$ cat src/rtl/seg_scan_ctrl_pkg.sv
// Shared display helpers for scanned seven-segment peripherals.
// Holds the nibble width, the digit-enable decoder and the leading-zero mask.
package seg_scan_ctrl_pkg;

    localparam int NIB_W      = 4;
    localparam int MAX_DIGITS = 8;
    localparam int MAX_VAL_W  = NIB_W * MAX_DIGITS;

    typedef logic [NIB_W-1:0] nibble_t;

    // Active-low one-hot enable for digit idx; callers truncate to their digit count.
    function automatic logic [MAX_DIGITS-1:0] an_onehot_n(input logic [2:0] idx);
        logic [MAX_DIGITS-1:0] one;
        one = MAX_DIGITS'(1);
        return ~(one << idx);
    endfunction

    // Bit i set when nibbles i..MAX_DIGITS-1 are all zero. Unused upper nibbles
    // are expected to be zero-extended by the caller.
    function automatic logic [MAX_DIGITS-1:0] lz_mask(input logic [MAX_VAL_W-1:0] val);
        logic                  zero_above;
        logic [MAX_DIGITS-1:0] m;
        zero_above = 1'b1;
        m          = '0;
        for (int i = MAX_DIGITS - 1; i >= 0; i--) begin
            zero_above = zero_above && (val[i*NIB_W +: NIB_W] == nibble_t'(0));
            m[i]       = zero_above;
        end
        return m;
    endfunction

endpackage

$ cat src/rtl/seg_scan_ctrl_tick_gen.sv
// Free-running slot prescaler: counts 0..SCAN_DIV-1 and flags the last cycle.
// Shared by every scanned peripheral that needs a fixed slot rate.
module scan_tick_gen #(
    parameter int SCAN_DIV = 50000,
    parameter int CNT_W    = (SCAN_DIV > 1) ? $clog2(SCAN_DIV) : 1
) (
    input  logic             clk,
    input  logic             rst,
    output logic [CNT_W-1:0] cnt,
    output logic             tick
);

    localparam logic [CNT_W-1:0] LAST = CNT_W'(SCAN_DIV - 1);

    assign tick = (cnt == LAST);

    always_ff @(posedge clk or posedge rst) begin
        if (rst) begin
            cnt <= '0;
        end else if (tick) begin
            cnt <= '0;
        end else begin
            cnt <= cnt + CNT_W'(1);
        end
    end

endmodule

$ cat src/rtl/seg_scan_ctrl.sv
// Multiplexed seven-segment scan controller with double-buffered loads,
// leading-zero blanking and per-slot dead-time. All outputs are registered.
module seg_scan_ctrl
    import seg_scan_ctrl_pkg::*;
#(
    parameter int DIGITS   = 4,
    parameter int SCAN_DIV = 50000,
    parameter int GAP      = 2,
    parameter int BLANK_LZ = 1
) (
    input  logic                    clk,
    input  logic                    rst,
    input  logic                    load_i,
    input  logic [NIB_W*DIGITS-1:0] value_i,
    input  logic [DIGITS-1:0]       dp_i,
    output logic [NIB_W-1:0]        digit_o,
    output logic                    blank_o,
    output logic                    dp_o,
    output logic [DIGITS-1:0]       an_n,
    output logic                    load_ack,
    output logic                    frame_o
);

    localparam int CNT_W = (SCAN_DIV > 1) ? $clog2(SCAN_DIV) : 1;
    localparam int IDX_W = $clog2(DIGITS);
    localparam int VAL_W = NIB_W * DIGITS;

    localparam logic [IDX_W-1:0] LAST_IDX = IDX_W'(DIGITS - 1);
    localparam logic [CNT_W-1:0] GAP_C    = CNT_W'(GAP);

    logic [CNT_W-1:0]      cnt, cnt_nxt;
    logic                  tick;
    logic [IDX_W-1:0]      idx, idx_nxt;
    logic [VAL_W-1:0]      active_val, active_val_nxt, shadow_val;
    logic [DIGITS-1:0]     active_dp, active_dp_nxt, shadow_dp;
    logic                  pending;
    logic                  wrap, swap;
    logic [MAX_DIGITS-1:0] lz_all;
    logic [NIB_W-1:0]      digit_nxt;
    logic                  blank_nxt, dp_nxt;
    logic [DIGITS-1:0]     an_nxt;

    scan_tick_gen #(
        .SCAN_DIV (SCAN_DIV),
        .CNT_W    (CNT_W)
    ) u_tick (
        .clk  (clk),
        .rst  (rst),
        .cnt  (cnt),
        .tick (tick)
    );

    // Outputs are computed from next-cycle state so the flops present the
    // slot/k of the cycle they are visible in.
    always_comb begin
        wrap           = tick && (idx == LAST_IDX);
        swap           = wrap && pending;
        cnt_nxt        = tick ? '0 : cnt + CNT_W'(1);
        idx_nxt        = idx;
        if (tick) begin
            idx_nxt = (idx == LAST_IDX) ? '0 : idx + IDX_W'(1);
        end
        active_val_nxt = swap ? shadow_val : active_val;
        active_dp_nxt  = swap ? shadow_dp  : active_dp;
        lz_all         = lz_mask(MAX_VAL_W'(active_val_nxt));
        digit_nxt      = active_val_nxt[idx_nxt*NIB_W +: NIB_W];
        dp_nxt         = active_dp_nxt[idx_nxt];
        blank_nxt      = (BLANK_LZ != 0) && (idx_nxt != '0) && lz_all[3'(idx_nxt)];
        an_nxt         = (cnt_nxt < GAP_C) ? '1 : DIGITS'(an_onehot_n(3'(idx_nxt)));
    end

    always_ff @(posedge clk or posedge rst) begin
        if (rst) begin
            idx        <= '0;
            active_val <= '0;
            active_dp  <= '0;
            shadow_val <= '0;
            shadow_dp  <= '0;
            pending    <= 1'b0;
            digit_o    <= '0;
            blank_o    <= 1'b0;
            dp_o       <= 1'b0;
            an_n       <= '1;
            load_ack   <= 1'b0;
            frame_o    <= 1'b0;
        end else begin
            idx        <= idx_nxt;
            active_val <= active_val_nxt;
            active_dp  <= active_dp_nxt;
            if (load_i) begin
                shadow_val <= value_i;
                shadow_dp  <= dp_i;
            end
            // A load on the wrap edge stays pending for the following frame.
            pending    <= load_i | (pending & ~wrap);
            digit_o    <= digit_nxt;
            blank_o    <= blank_nxt;
            dp_o       <= dp_nxt;
            an_n       <= an_nxt;
            load_ack   <= swap;
            frame_o    <= wrap;
        end
    end

endmodule

$ cat config.mk
export PLATFORM = ihp-sg13g2
export DESIGN_NAME = seg_scan_ctrl
export DESIGN_NICKNAME = d
export VERILOG_FILES = /design/src/rtl/seg_scan_ctrl_pkg.sv /design/src/rtl/seg_scan_ctrl_tick_gen.sv /design/src/rtl/seg_scan_ctrl.sv
export SDC_FILE = /design/constraint.sdc
export NUM_CORES = 1
export LEC_CHECK = 0
export BUFFER_PORTS_ARGS = -buffer_cell sg13g2_buf_2
export CELL_PAD_IN_SITES_DETAIL_PLACEMENT = 1
export CELL_PAD_IN_SITES_GLOBAL_PLACEMENT = 2
export CORE_ASPECT_RATIO = 0.75
export CORE_MARGIN = 25
export CORE_UTILIZATION = 41
export CTS_CLUSTER_SIZE = 8
export DETAILED_ROUTE_END_ITERATION = 7
export HOLD_SLACK_MARGIN = 0.12
export PLACE_DENSITY = 0.89
export RECOVER_POWER = 25
export SETUP_SLACK_MARGIN = 0.1
export SYNTH_ARGS = -nofsm -noshare
export SYNTH_HDL_FRONTEND = slang
export SYNTH_SLANG_ARGS = --single-unit
$ cat constraint.sdc
create_clock -name clk -period 2.45 [get_ports clk]
set_clock_uncertainty 0.15 [all_clocks]
set_input_delay 0.6125 -clock clk [delete_from_list [all_inputs] [get_ports clk]]
set_output_delay 0.6125 -clock clk [all_outputs]
set_load 0.05 [all_outputs]
# Yosys cells after proc, flatten, opt, wreduce, memory -nomap -nowiden
# Index checks and enable logic that the tools add are counted.
[op_classes]
eq_ne = 2
n_reduce_logical = 11
n_bitwise = 4
addsub = 2
n_mux = 10
order_cmp = 3
n_shift = 2
[op_table]
columns = ["operator", "count"]
rows = [
  ["two-way mux 16 bit", 2],
  ["adder 16 x 1 -> 16 bit (second input constant)", 1],
  ["== test 16 bit (second input constant)", 1],
  ["logical NOT 4 bit", 4],
  ["less-than comparator 16 x 2 -> 1 bit (second input constant)", 1],
  ["indexed part select 16 x 5 -> 4 bit", 1],
  ["two-way mux 4 bit", 2],
  ["logical AND 1 bit", 6],
  ["binary-select mux 1 bit (select 2 bit)", 2],
  ["less-than comparator 2 x 4 -> 1 bit (second input constant)", 1],
  ["two-way mux 2 bit", 2],
  ["NOT 4 bit", 1],
  ["<< shifter 1 x 2 -> 4 bit (first input constant)", 1],
  ["less-than comparator 2 x 3 -> 1 bit (second input constant)", 1],
  ["adder 2 x 1 -> 2 bit (second input constant)", 1],
  ["== test 2 bit (second input constant)", 1],
  ["two-way mux 1 bit", 2],
  ["nonzero test 2 bit", 1],
  ["AND 1 bit", 1],
  ["NOT 1 bit", 1],
  ["OR 1 bit", 1],
]
[word_totals]
inputBits = 23
regBits = 71
word_cells = 47
output_inout_bits = 12

# Longest topological paths before layout
# Gate-level depths: netlist of run 1.
[depth]
ltp_word = 11
mapped_depth = 8
ltp_nobuf = 6

# Cells and area by module
# A second synthesis of run 1 with hierarchy kept.
[hier_totals]
hier_cells = 244
area_unflattened_um2 = 5762.3
[by_module_without_submodules]
columns = ["module", "instances", "cells_each", "seq_area_each_um2", "area_each_um2"]
rows = [
  ["seg_scan_ctrl", 1, 175, 2694.4, 4399.7],
  ["scan_tick_gen", 1, 69, 783.8, 1362.6],
]

# Worst setup path after synthesis of run 1
# OpenSTA, ideal clock, no wires.
[synth_path]
kind = "reg-to-reg"
start = "register u_tick.cnt[10]"
end = "register pending"
n_path_buf = 2
stages_incl_launch_ff = 9
setup_slack_ps = 964
setup_ps = 120
arrival_ps = 1216
synth_period_minus_slack_ps = 1486
required_time_ps = 2180
path_cell_list = "dfrbpq_1 -> or4_1 -> nor4_2 -> and2_1 -> buf_8 -> buf_16 -> and3_2 -> nor2b_1 -> or2_1"
[synth_between]
elab_chain_len = 5
[synth_rtl]
columns = ["element", "line_no", "rtl"]
rows = [
  ["from (decl)", "seg_scan_ctrl_tick_gen.sv:9", "output logic [CNT_W-1:0] cnt,"],
  ["from (signal assigned)", "seg_scan_ctrl_tick_gen.sv:23", "cnt <= cnt + CNT_W'(1);"],
  ["== test 16 bit", "seg_scan_ctrl_tick_gen.sv:15", "assign tick = (cnt == LAST);"],
  ["logical AND 1 bit", "seg_scan_ctrl.sv:56", "wrap = tick && (idx == LAST_IDX);"],
  ["named net wrap", "seg_scan_ctrl.sv:37", "logic wrap, swap;"],
  ["NOT 1 bit", "seg_scan_ctrl.sv:95", "pending <= load_i | (pending & ~wrap);"],
  ["AND 1 bit", "seg_scan_ctrl.sv:95", ""],
  ["OR 1 bit", "seg_scan_ctrl.sv:95", ""],
  ["to (signal assigned)", "seg_scan_ctrl.sv:95", ""],
  ["to (decl)", "seg_scan_ctrl.sv:36", "logic pending;"],
]
# The timed path passes the listed nets, and every way through them passes these cells.
# A chain may end at the register's enable or synchronous reset.

# Worst setup path after layout of run 1
[layout_path]
start = "register u_tick.cnt[0]"
end = "register blank_o"
[layout_between]
elab_chain_len = 11
word_cells_on_any_way = 16
classes_between = "eq/ne (1); mux (4); reduce/logical (11)"
[layout_rtl]
columns = ["element", "line_no", "rtl"]
rows = [
  ["== test 16 bit *", "seg_scan_ctrl_tick_gen.sv:15", ""],
  ["logical AND 1 bit", "seg_scan_ctrl.sv:56", ""],
  ["logical AND 1 bit", "seg_scan_ctrl.sv:57", "swap = wrap && pending;"],
  ["two-way mux 16 bit", "seg_scan_ctrl.sv:63", "active_val_nxt = swap ? shadow_val : active_val;"],
  ["logical NOT 4 bit", "seg_scan_ctrl_pkg.sv:26", "zero_above = zero_above && (val[i*NIB_W +: NIB_W] == nibble_t'(0));"],
  ["logical AND 1 bit (3 in series)", "seg_scan_ctrl_pkg.sv:26", ""],
  ["binary-select mux 1 bit (select 2 bit)", "seg_scan_ctrl.sv:68", "blank_nxt = (BLANK_LZ != 0) && (idx_nxt != '0) && lz_all[3'(idx_nxt)];"],
  ["two-way mux 1 bit (implied by the code)", "seg_scan_ctrl.sv:68", ""],
  ["logical AND 1 bit *", "seg_scan_ctrl.sv:68", ""],
  ["named net blank_nxt", "seg_scan_ctrl.sv:40", "logic blank_nxt, dp_nxt;"],
  ["to (signal assigned)", "seg_scan_ctrl.sv:97", "blank_o <= blank_nxt;"],
  ["to (decl)", "seg_scan_ctrl.sv:17", "output logic blank_o,"],
]
# The timed path passes the listed nets; every way through them passes the cells marked *. The select of a mux whose other input is x is not followed.

==> qor.log, run 1 <==
INFO  grt            first_global_vias=2542
INFO  timing         max_transition_margin=0.8264
INFO  clocking       clock_tree_from_tritoncts=built
INFO  setup_path     required=2.43ns
INFO  final_layout   num-fill-cells=882
INFO  place          place.detailed.hpwl=8230µm
INFO  worst_hold_path worstHoldStart=u_tick.cnt[11]
INFO  timing         min_period=2.051ns
INFO  clocking       clock_latency=0.29ns
INFO  clocking       post_cts.repair.setup_buffers=0
INFO  setup_path     crit_path_start_kind=flop
INFO  final_layout   area_overhead_vs_synth=19.03%
INFO  final_layout   number_of_nets_at_the_end_of_the_flow=388
INFO  power_and_ir_drop comb_power_share=0.019
INFO  setup_path     source_of_the_critical_timing_path=u_tick.cnt[0]
INFO  final_layout   layout.cells.most_common=dfrbpq_1
INFO  power_and_ir_drop intPower=2.604mW
INFO  timing         final_min_period_over_clock_period=0.8371
INFO  setup_path     nature_of_the_critical_path_endpoint=flop
INFO  timing         achievable-frequency=487.6MHz
INFO  power_and_ir_drop powerDensity=427.9nW/µm²
INFO  die            taps=0
INFO  logic_synthesis ys.flop_type=dfrbpq_1
INFO  drt            drc_errors=0
INFO  drt            finalWirelength=10780µm
INFO  status         outcome=finished with violations
INFO  timing         number_of_hold_slack_violations_in_the_final_timing_report=0
INFO  timing         max_fanout_violation_count=1
INFO  logic_synthesis yosys_register_bits=71
INFO  final_layout   antenna_cells=0
INFO  grt            number_of_antenna_violations_at_the_first_check_in_global_routing=0
INFO  final_layout   layout.cells.most_common_list=dfrbpq_1, mux2_1, buf_2, nand2_1, buf_1
INFO  power_and_ir_drop power_switching=445.4µW
INFO  grt            grt_remaining_overflow=0
INFO  logic_synthesis netlist_instances=296
INFO  logic_synthesis synth_area=5988µm²
INFO  timing         final-max-slew-violation-count=0
INFO  setup_path     regToRegStartpoint=u_tick.cnt[0]
INFO  logic_synthesis syn_avg_cell_area=20.23µm²
INFO  power_and_ir_drop flop_pwr_share=0.525
INFO  drt            dr.pass1.iters=4
INFO  place          dpl_worst_slack=0.4284ns
INFO  timing         finalHoldWorstSlack=0.1459ns
INFO  run            timing.max_cap.violations=0
INFO  final_layout   post-route-util=0.5034
INFO  power_and_ir_drop p_leak=456.1nW
INFO  clocking       cts_buffers=17
INFO  setup_path     worst-endpoint-arrival=2.03ns
INFO  clocking       clock_tree.buffer_depth=2
INFO  power_and_ir_drop highest_ir_drop_seen_on_vdd=0.003136V
INFO  power_and_ir_drop clock_power_share=0.457
INFO  clocking       cts.sinks=71
INFO  die            design.portCount=35
INFO  die            core_region_area=14160µm²
INFO  drt            route.antenna.remaining_nets=0
INFO  die            design.die.area=29310µm²
INFO  logic_synthesis yosys.cell_types.count=35
INFO  power_and_ir_drop power.share.switching=0.1461
INFO  die            placement_rows=27
INFO  timing         setup_viol=0
INFO  die            fp.dieW=189.5µm
INFO  die            fp.dieH=154.7µm
INFO  timing         finalSetupTns=0ns
INFO  logic_synthesis ys_seq_area_frac=0.5809
INFO  logic_synthesis syn_nets=319
INFO  clocking       cts_root_buf=buf_8
INFO  clocking       clk_pin_slew_worst_paths=0.03ns
INFO  final_layout   post_route_cells_drive_above_1_share=0.1478
INFO  clocking       htreeDepth=4
INFO  timing         unrepaired_setup_endpoints_after_global_routing=no
INFO  clocking       post_cts_resize_count=0
INFO  place          place_congestion=0.4969
INFO  drt            vias=2324
INFO  setup_path     critical_path.max_fanout=7
INFO  grt            grt_util_all_layers=0.05214
INFO  die            floorplan.initialDensity=0.4229
INFO  logic_synthesis yosysWarningCount=1
INFO  drt            vias_per_cell=6.247
INFO  drt            detail_route.iter0.violations=171
INFO  timing         fin_ws=0.3990ns
INFO  place          placement.io_buffers=34
INFO  setup_path     critPathKind=reg -> reg
INFO  drt            drt-wirelength-per-cell=28.97µm
INFO  status         violated_checks=fanout limit
INFO  worst_hold_path min_path_type=reg -> reg
INFO  grt            global_route_wire_length_before_repair=16970µm
INFO  grt            grt_start_max_net_pins=17
INFO  clocking       cts_hold_repair.buffers=0
INFO  timing         worst-slew-pin-transition=0.4353ns
## sequential cells by signal, summed over array words and instances (netlist names), 2 cells and up
register / cells
digit_o: 4
shadow_val: 16
active_val: 16
shadow_dp: 4
active_dp: 4
idx: 2
an_n: 4
u_tick.cnt: 16
## final cells by class
class | count | area (µm²) | area share
clock buffer | 17 | 749.3 | 0.1051
sequential | 71 | 3478 | 0.4880
inverter | 16 | 88.91 | 0.01247
timing repair buffer | 63 | 517.1 | 0.07256
multi-input combinational | 196 | 2244 | 0.3149
clock inverter | 9 | 48.99 | 0.006874
## routing by layer
layer | track usage | wire length [µm]
Metal5 | 0 | 0
Metal4 | 0.0003061 | 64
Metal3 | 0.09409 | 5394
Metal2 | 0.1163 | 5317
## power groups by stage
stage	clock, mW	combinational, mW	sequential (mW)
6_report	1.39	0.0573	1.60
5_1_grt	1.46	0.0630	1.60
4_1_cts	1.41	0.0589	1.60
3_5_place_dp	0	0.0583	1.61
3_3_place_gp	0	0.0563	1.61
2_1_floorplan	0	0.0352	1.61
## path summary, 6_finish.rpt
path / to / slack [ns] / cells past startpoint
setup / recovery: blank_o / 0.40 / 6
hold reg to reg: u_tick.cnt[11] / 0.15 / 1
max in group asynchronous: active_val[0] / 1.12 / 4
hold / removal: u_tick.cnt[11] / 0.15 / 1
setup reg to reg: blank_o / 0.40 / 6
min in group asynchronous: shadow_val[7] / 0.50 / 2
## kinds of logic (layout without fill, tap and decap cells)
family | Yosys count | count (layout) | share of synthesized area
simple gates | 105 | 105 | 0.1579
compound gates | 38 | 38 | 0.06663
buf+inv | 29 | 105 | 0.04424
mux | 36 | 36 | 0.1091
xor+xnor | 17 | 17 | 0.04121
flops | 71 | 71 | 0.5809
## per-stage QoR
step	cells	power (mW)	area, µm²
5_1_grt	372	3.129	7127
3_3_place_gp	346	1.669	6332
6_report	372	3.050	7127
3_5_place_dp	346	1.672	6332
4_1_cts	372	3.071	7131
2_1_floorplan	296	1.645	5988
## cell usage after synthesis, drive strengths merged (8+ instances only)
| cell type | n | area [µm²] |
|---|---|---|
| inv | 16 | 88.91 |
| xnor2 | 12 | 174.2 |
| nor2b | 10 | 90.72 |
| a21oi | 9 | 81.65 |
| nand2 | 31 | 228.6 |
| nor4 | 9 | 108.9 |
| mux2 | 36 | 653.2 |
| nand4 | 11 | 119.8 |
| nor2 | 19 | 141.5 |
| nand2b | 8 | 72.58 |
| dfrbpq | 71 | 3478 |
| buf | 13 | 176.0 |
| o21ai | 14 | 127.0 |
## worst max-delay path: stages, from the launching register on
cell and delay, ns:
dfrbpq_1 0.25, nand4_1 0.38, nor2_2 0.22, nand4_1 0.42
inv_2 0.13, a21oi_1 0.11, nor4_1 0.21
Note: power is estimated with default switching activity, not from simulation.
==> run 2, diff against run 1 <==
- clock period: 2.45 -> 2 ns (I/O delays scaled with it)
==> run 2 against run 1 <==
The flow still finishes with violations (fanout limit). First-iteration DRC count down 28%. Clock power up 23%. Die area unchanged. Critical path depth up 1. Register-to-register slack worse by 0.10 ns. Sequential share of layout area down 0.21 points. Global-route usage about the same. Sequential power up 22%. Setup slack worse by 0.10 ns. Hold slack better by 0.0067 ns. Critical endpoint is now digit_o[1]. Largest cell class unchanged.
==> qor.log, run 2 (synthesized netlist as in run 1, its figures left out) <==
INFO  final_layout   largestRegisters=active_val (16), shadow_val (16), u_tick.cnt (16)
INFO  timing         final-max-slew-violation-count=0 [unchanged]
INFO  setup_path     worst_path_bufs_invs=1 [unchanged]
INFO  clocking       cts_root_buf=buf_8
INFO  worst_hold_path min_path_type=reg -> reg
INFO  timing         max_transition_margin=0.8878 [+0.06140]
INFO  power_and_ir_drop p_leak=455.8nW [about the same]
INFO  clocking       cts_buffers=17 [unchanged]
INFO  drt            drc_errors=0 [unchanged]
INFO  drt            highest-signal-layer=Metal4
INFO  die            taps=0 [unchanged]
INFO  timing         number_of_hold_slack_violations_in_the_final_timing_report=0 [unchanged]
INFO  timing         finalSetupTns=0ns [unchanged]
INFO  power_and_ir_drop highest_ir_drop_seen_on_vdd=0.003680V [+17%]
INFO  final_layout   post-route-util=0.5056 [+0.002179]
INFO  power_and_ir_drop powerDensity=522.1nW/µm² [+22%]
INFO  drt            dr.pass1.iters=4 [unchanged]
INFO  clocking       clock_tree.buffer_depth=2 [unchanged]
INFO  clocking       clock_latency=0.30ns [about the same]
INFO  status         violated_checks=fanout limit
INFO  final_layout   post_route_cells_drive_above_1_share=0.1489 [+0.001087]
INFO  setup_path     nature_of_the_critical_path_endpoint=flop
INFO  grt            grt_util_all_layers=0.05224 [+0.0001001]
INFO  timing         achievable-frequency=586.3MHz [+20%]
INFO  place          placement.io_buffers=34 [unchanged]
INFO  setup_path     crit_path_cell_trace=or4_1 > nor4_2 > and2_1 > buf_1 > nand4_1 > o21ai_1 > a221oi_1
INFO  clocking       post_cts_resize_count=0 [unchanged]
INFO  die            fp.dieH=154.7µm [unchanged]
INFO  final_layout   number_of_nets_at_the_end_of_the_flow=392 [+1.0%]
INFO  timing         setup_viol=0 [unchanged]
INFO  die            floorplan.initialDensity=0.4229 [unchanged]
INFO  die            design.portCount=35 [unchanged]
INFO  timing         unrepaired_setup_endpoints_after_global_routing=no
INFO  grt            grt_start_max_net_pins=17 [unchanged]
INFO  setup_path     critPathKind=reg -> reg
INFO  setup_path     regToRegStartpoint=u_tick.cnt[10]
INFO  timing         min_period=1.706ns [-0.3454 ns]
INFO  drt            metal4_wirelength=86µm [+34%]
INFO  setup_path     required=2.01ns [-0.42 ns]
INFO  drt            route.antenna.remaining_nets=0 [unchanged]
INFO  grt            first_global_vias=2656 [+4.5%]
INFO  grt            global_route_wire_length_before_repair=17000µm [+0.17%]
INFO  drt            metal3_wirelength=5434µm [+0.74%]
INFO  run            timing.max_cap.violations=0 [unchanged]
INFO  timing         max_fanout_violation_count=1 [unchanged]
INFO  clocking       cts.sinks=71 [unchanged]
INFO  place          place_congestion=0.4910 [-1.2%]
INFO  grt            grt_remaining_overflow=0 [unchanged]
INFO  setup_path     critical-path-top-delay-family=simple AND/OR/NAND/NOR gates
INFO  final_layout   antenna_cells=0 [unchanged]
INFO  die            placement_rows=27 [unchanged]
INFO  setup_path     crit_path_max_incr_delay=0.25ns [-0.17 ns]
INFO  place          place.detailed.hpwl=7938µm [-3.5%]
INFO  setup_path     timing.critical_path.slowest_stage_cell=or4_1
INFO  timing         final_min_period_over_clock_period=0.8528 [+0.01566]
INFO  setup_path     source_of_the_critical_timing_path=u_tick.cnt[10]
INFO  clocking       cts_hold_repair.buffers=0 [unchanged]
INFO  final_layout   layout.cells.most_common_list=dfrbpq_1, mux2_1, buf_2, buf_1, nand2_1
INFO  clocking       clock_tree_from_tritoncts=built
INFO  status         outcome=finished with violations
INFO  setup_path     crit_path_start_kind=flop
INFO  final_layout   area_overhead_vs_synth=19.55%
INFO  setup_path     worst-endpoint-arrival=1.72ns [-0.31 ns]
INFO  clocking       clk_pin_slew_worst_paths=0.03ns [about the same]
INFO  timing         worst-slew-pin-transition=0.2813ns [-0.1540 ns]
INFO  clocking       htreeDepth=4 [unchanged]
INFO  die            design.die.area=29310µm² [unchanged]
INFO  die            fp.dieW=189.5µm [unchanged]
INFO  drt            route.layer.metal2.wl=5031µm [-5.4%]
INFO  drt            detail_route.iter0.violations=123 [-28%]
INFO  drt            vias=2364 [+1.7%]
INFO  setup_path     critical_path.max_fanout=8 [+1]
INFO  worst_hold_path worstHoldStart=shadow_val[1]
INFO  die            core_region_area=14160µm² [unchanged]
INFO  grt            number_of_antenna_violations_at_the_first_check_in_global_routing=0 [unchanged]
INFO  drt            vias_per_cell=6.287 [+0.64%]
INFO  drt            drt-wirelength-per-cell=28.06µm [-3.1%]
INFO  final_layout   layout.cells.most_common=dfrbpq_1
INFO  drt            finalWirelength=10550µm [-2.1%]
[run 2: cell types whose count changed in the layout (fill, tap and decap cells not counted), sizes merged]
cell  before  now
buf       80   84
[run 2: report_power, final]
group	internal (mW)	switching, mW
clock	1.21	0.499
sequential	1.94	0.0159
combinational	0.0386	0.0314
[run 2: worst paths after layout]
| path | to | slack [ns] | cells after the start |
|---|---|---|---|
| min in group asynchronous | shadow_val[11] | 0.32 | 2 |
| worst max-delay path | digit_o[1] | 0.29 | 7 |
| max in group asynchronous | pending | 0.85 | 4 |
| worst max register to register | digit_o[1] | 0.29 | 7 |
| worst min register to register | active_val[1] | 0.15 | 2 |
| worst min-delay path | active_val[1] | 0.15 | 2 |
[run 2: stage by stage]
step,std cells,total power [mW],hold WS (ns),cell area (µm²),setup slack [ns]
after floorplan,296,2.012,0.1191,5989,0.5141
after global placement,347,2.046,0.1355,6345,0.2790
after detailed placement,347,2.048,0.1466,6345,0.2444
after CTS,373,3.771,0.1547,7143,0.1983
after global routing,376,3.849,0.1792,7158,0.1557
final,376,3.737,0.1526,7158,0.2944
[run 2: repair_timing]
action | in CTS | in global routing
endpoints found under the setup margin | 0 | 12
setup buffers | 0 | 3
hold endpoints to repair | 0 | 0
[run 2: final cells by class]
cell class	instances	area [µm²]
repair buffers	67	547.9
clock inverters	9	48.99
flip-flops and latches	71	3478
multi-input cells	196	2244
fillers	879	7000
clock buffers	17	749.3
inverters	16	88.91
[run 2: metal layers]
metal   vias up  GRT usage
Metal5        -          0
Metal4        0          0
Metal3       27    0.09433
Metal2     1095     0.1168
Metal1     1242          -
[run 2: worst min-delay path: cells and delay by family, from the launching register on]
kind	cells	cell delay (ns)
flops	1	0.19
simple gates	1	0.04
compound gates	1	0.04
==> run 3, diff against run 2 <==
- CAP_MARGIN: not set -> 40
- CELL_PAD_IN_SITES_GLOBAL_PLACEMENT: 2 -> 1
- CORE_UTILIZATION: 41 -> 48
==> run 3 against run 2 <==
The flow still finishes with violations (fanout limit). Combinational power grew 0.9%. Clock power shrank 42%. Critical path depth shrank 1. Die area shrank 10%. Sequential power is essentially flat. Wire length grew 0.76%. Maximum frequency shrank 1.4%. Hold slack lost 0.0025 ns. Largest cell class unchanged. Largest power group unchanged.
==> qor.log, run 3 (synthesized netlist as in run 1, its figures left out) <==
INFO  timing         final_min_period_over_clock_period=0.8650 [+0.01220]
INFO  grt            global_route_wire_length_before_repair=17130µm [+0.76%]
INFO  final_layout   antenna_cells=0 [unchanged]
INFO  setup_path     critical_path.max_fanout=6 [-2]
INFO  die            fp.dieH=146.7µm [-5.1%]
INFO  grt            first_global_vias=2593 [-2.4%]
INFO  die            core_region_area=12110µm² [-14%]
INFO  die            design.portCount=35 [unchanged]
INFO  worst_hold_path min_path_type=reg -> reg
INFO  power_and_ir_drop comb_power_share=0.023 [+0.004]
INFO  drt            drt-wirelength-per-cell=28.35µm [+1.0%]
INFO  final_layout   number_of_nets_at_the_end_of_the_flow=391 [-0.26%]
INFO  worst_hold_path worstHoldStart=u_tick.cnt[11]
INFO  final_layout   largestRegisters=active_val (16), shadow_val (16), u_tick.cnt (16)
INFO  place          place.detailed.hpwl=8442µm [+6.3%]
INFO  drt            vias=2342 [-0.93%]
INFO  setup_path     required=2.06ns [+0.05 ns]
INFO  grt            number_of_antenna_violations_at_the_first_check_in_global_routing=0 [unchanged]
INFO  timing         worst-slew-pin-transition=0.2843ns [+0.003023 ns]
INFO  die            taps=0 [unchanged]
INFO  clocking       post_cts_resize_count=0 [unchanged]
INFO  worst_hold_path hold_path_end=u_tick.cnt[11]
INFO  die            fp.dieW=179.0µm [-5.6%]
INFO  clocking       cts_root_buf=buf_4
INFO  power_and_ir_drop clock_power_share=0.330 [-0.127]
INFO  power_and_ir_drop intPower=2.595mW [-19%]
INFO  power_and_ir_drop p_leak=336.2nW [-26%]
INFO  setup_path     reg2reg_depth=6 [-1]
INFO  clocking       clock_tree_from_tritoncts=built
INFO  final_layout   post-route-util=0.5607 [+0.05517]
INFO  setup_path     crit_path_start_kind=flop
INFO  timing         final-max-slew-violation-count=0 [unchanged]
INFO  die            placement_rows=25 [-7.4%]
INFO  status         outcome=finished with violations
INFO  clocking       clock_tree.buffer_depth=2 [unchanged]
INFO  die            floorplan.initialDensity=0.4944 [+0.07147]
INFO  clocking       clock_latency=0.33ns [+0.03 ns]
INFO  timing         achievable-frequency=578.0MHz [-1.4%]
INFO  final_layout   layout.cells.most_common_list=dfrbpq_1, mux2_1, buf_2, buf_1, nand2_1
INFO  timing         min_period=1.730ns [+0.02440 ns]
INFO  setup_path     worst-endpoint-arrival=1.79ns [+0.07 ns]
INFO  final_layout   post_route_cells_drive_above_1_share=0.1467 [-0.002270]
INFO  power_and_ir_drop flop_pwr_share=0.646 [+0.122]
INFO  timing         finalSetupTns=0ns [unchanged]
INFO  clocking       htreeDepth=4 [unchanged]
INFO  power_and_ir_drop powerDensity=446.1nW/µm² [-15%]
INFO  grt            grt_remaining_overflow=0 [unchanged]
INFO  power_and_ir_drop highest_ir_drop_seen_on_vdd=0.003118V [-15%]
INFO  final_layout   layout.cells.most_common=dfrbpq_1
INFO  drt            finalWirelength=10630µm [+0.76%]
INFO  timing         setup_viol=0 [unchanged]
INFO  final_layout   area_overhead_vs_synth=13.42%
INFO  drt            dr.pass1.iters=4 [unchanged]
INFO  timing         max_fanout_violation_count=1 [unchanged]
INFO  timing         unrepaired_setup_endpoints_after_global_routing=no
INFO  place          dpl_worst_slack=0.2419ns [-0.002490 ns]
INFO  setup_path     critPathKind=reg -> reg
INFO  clocking       cts_buffers=17 [unchanged]
INFO  clocking       post_cts.repair.setup_buffers=0 [unchanged]
INFO  drt            route.antenna.remaining_nets=0 [unchanged]
INFO  setup_path     worst-r2r-setup-slack=0.27ns [-0.02 ns]
INFO  place          place_inst=349 [+0.58%]
INFO  power_and_ir_drop power.share.switching=0.1435 [-0.002609]
INFO  worst_hold_path worstHoldPathCells=1 [-1]
INFO  grt            grt_util_all_layers=0.05896 [+0.006721]
INFO  timing         max_transition_margin=0.8866 [-0.001206]
INFO  drt            drc_errors=0 [unchanged]
INFO  drt            vias_per_cell=6.245 [-0.67%]
INFO  setup_path     regToRegStartpoint=u_tick.cnt[10]
INFO  clocking       cts.sinks=71 [unchanged]
INFO  run            timing.max_cap.violations=0 [unchanged]
INFO  timing         fin_ws=0.2700ns [-0.02440 ns]
INFO  grt            grt_start_max_net_pins=17 [unchanged]
INFO  setup_path     source_of_the_critical_timing_path=u_tick.cnt[10]
INFO  setup_path     nature_of_the_critical_path_endpoint=flop
INFO  timing         number_of_hold_slack_violations_in_the_final_timing_report=0 [unchanged]
INFO  place          placement.io_buffers=34 [unchanged]
INFO  final_layout   num-fill-cells=761 [-13%]
INFO  setup_path     r2r-end=active_val[13]
INFO  status         violated_checks=fanout limit
INFO  final_layout   fin_cells=375 [-0.27%]
INFO  clocking       clk_pin_slew_worst_paths=0.03ns [about the same]
INFO  clocking       cts_hold_repair.buffers=0 [unchanged]
INFO  power_and_ir_drop power_switching=434.9µW [-20%]
INFO  drt            detail_route.iter0.violations=147 [+20%]
INFO  die            design.die.area=26260µm² [-10%]
INFO  power_and_ir_drop total_power=3.030mW [-19%]
INFO  place          place_congestion=0.5052 [+2.9%]
run 3: area by class of cell:
type | count | area, µm² | area share
inverters | 16 | 88.91 | 0.01309
repair buffers | 66 | 538.9 | 0.07935
clock buffers | 17 | 391.9 | 0.05771
flip-flops and latches | 71 | 3478 | 0.5122
multi-input cells | 196 | 2244 | 0.3305
clock inverters | 9 | 48.99 | 0.007213
run 3: worst max path at each step:
stage | depth (start not counted) | endpoint
2_1_floorplan | 8 | pending
3_3_place_gp | 6 | active_val[15]
3_5_place_dp | 6 | active_dp[1]
4_1_cts | 6 | active_val[13]
5_1_grt | 6 | active_val[13]
6_report | 6 | active_val[13]
run 3: power by group through the flow:
stage          Sequential, mW  Combinational, mW  Clock (mW)
5_1_grt                  1.96             0.0794        1.07
3_3_place_gp             1.98             0.0688           0
4_1_cts                  1.96             0.0730        1.02
6_report                 1.96             0.0706        1.00
2_1_floorplan            1.97             0.0432           0
3_5_place_dp             1.98             0.0726           0
run 3: metrics by stage:
step	area [µm²]	hold WS [ns]
detailed placement	6356	0.1436
global route	6791	0.1692
CTS	6797	0.1539
global placement	6356	0.1356
finish	6791	0.1501
floorplan	5989	0.1191
run 3: layer usage:
| metal | vias to the layer above | routed length, µm | global-route usage |
|---|---|---|---|
| Metal2 | 1049 | 5528 | 0.1449 |
| Metal4 | 2 | 232 | 0 |
| Metal1 | 1244 | - | - |
| Metal3 | 47 | 4870 | 0.09581 |
| Metal5 | - | 0 | 0 |
run 3: worst max-delay path, stage by stage, from the launching register on:
cell,delay (ns)
dfrbpq_1,0.21
or4_1,0.25
nor4_2,0.24
nand4_1,0.23
buf_1,0.19
buf_1,0.17
mux2_1,0.17
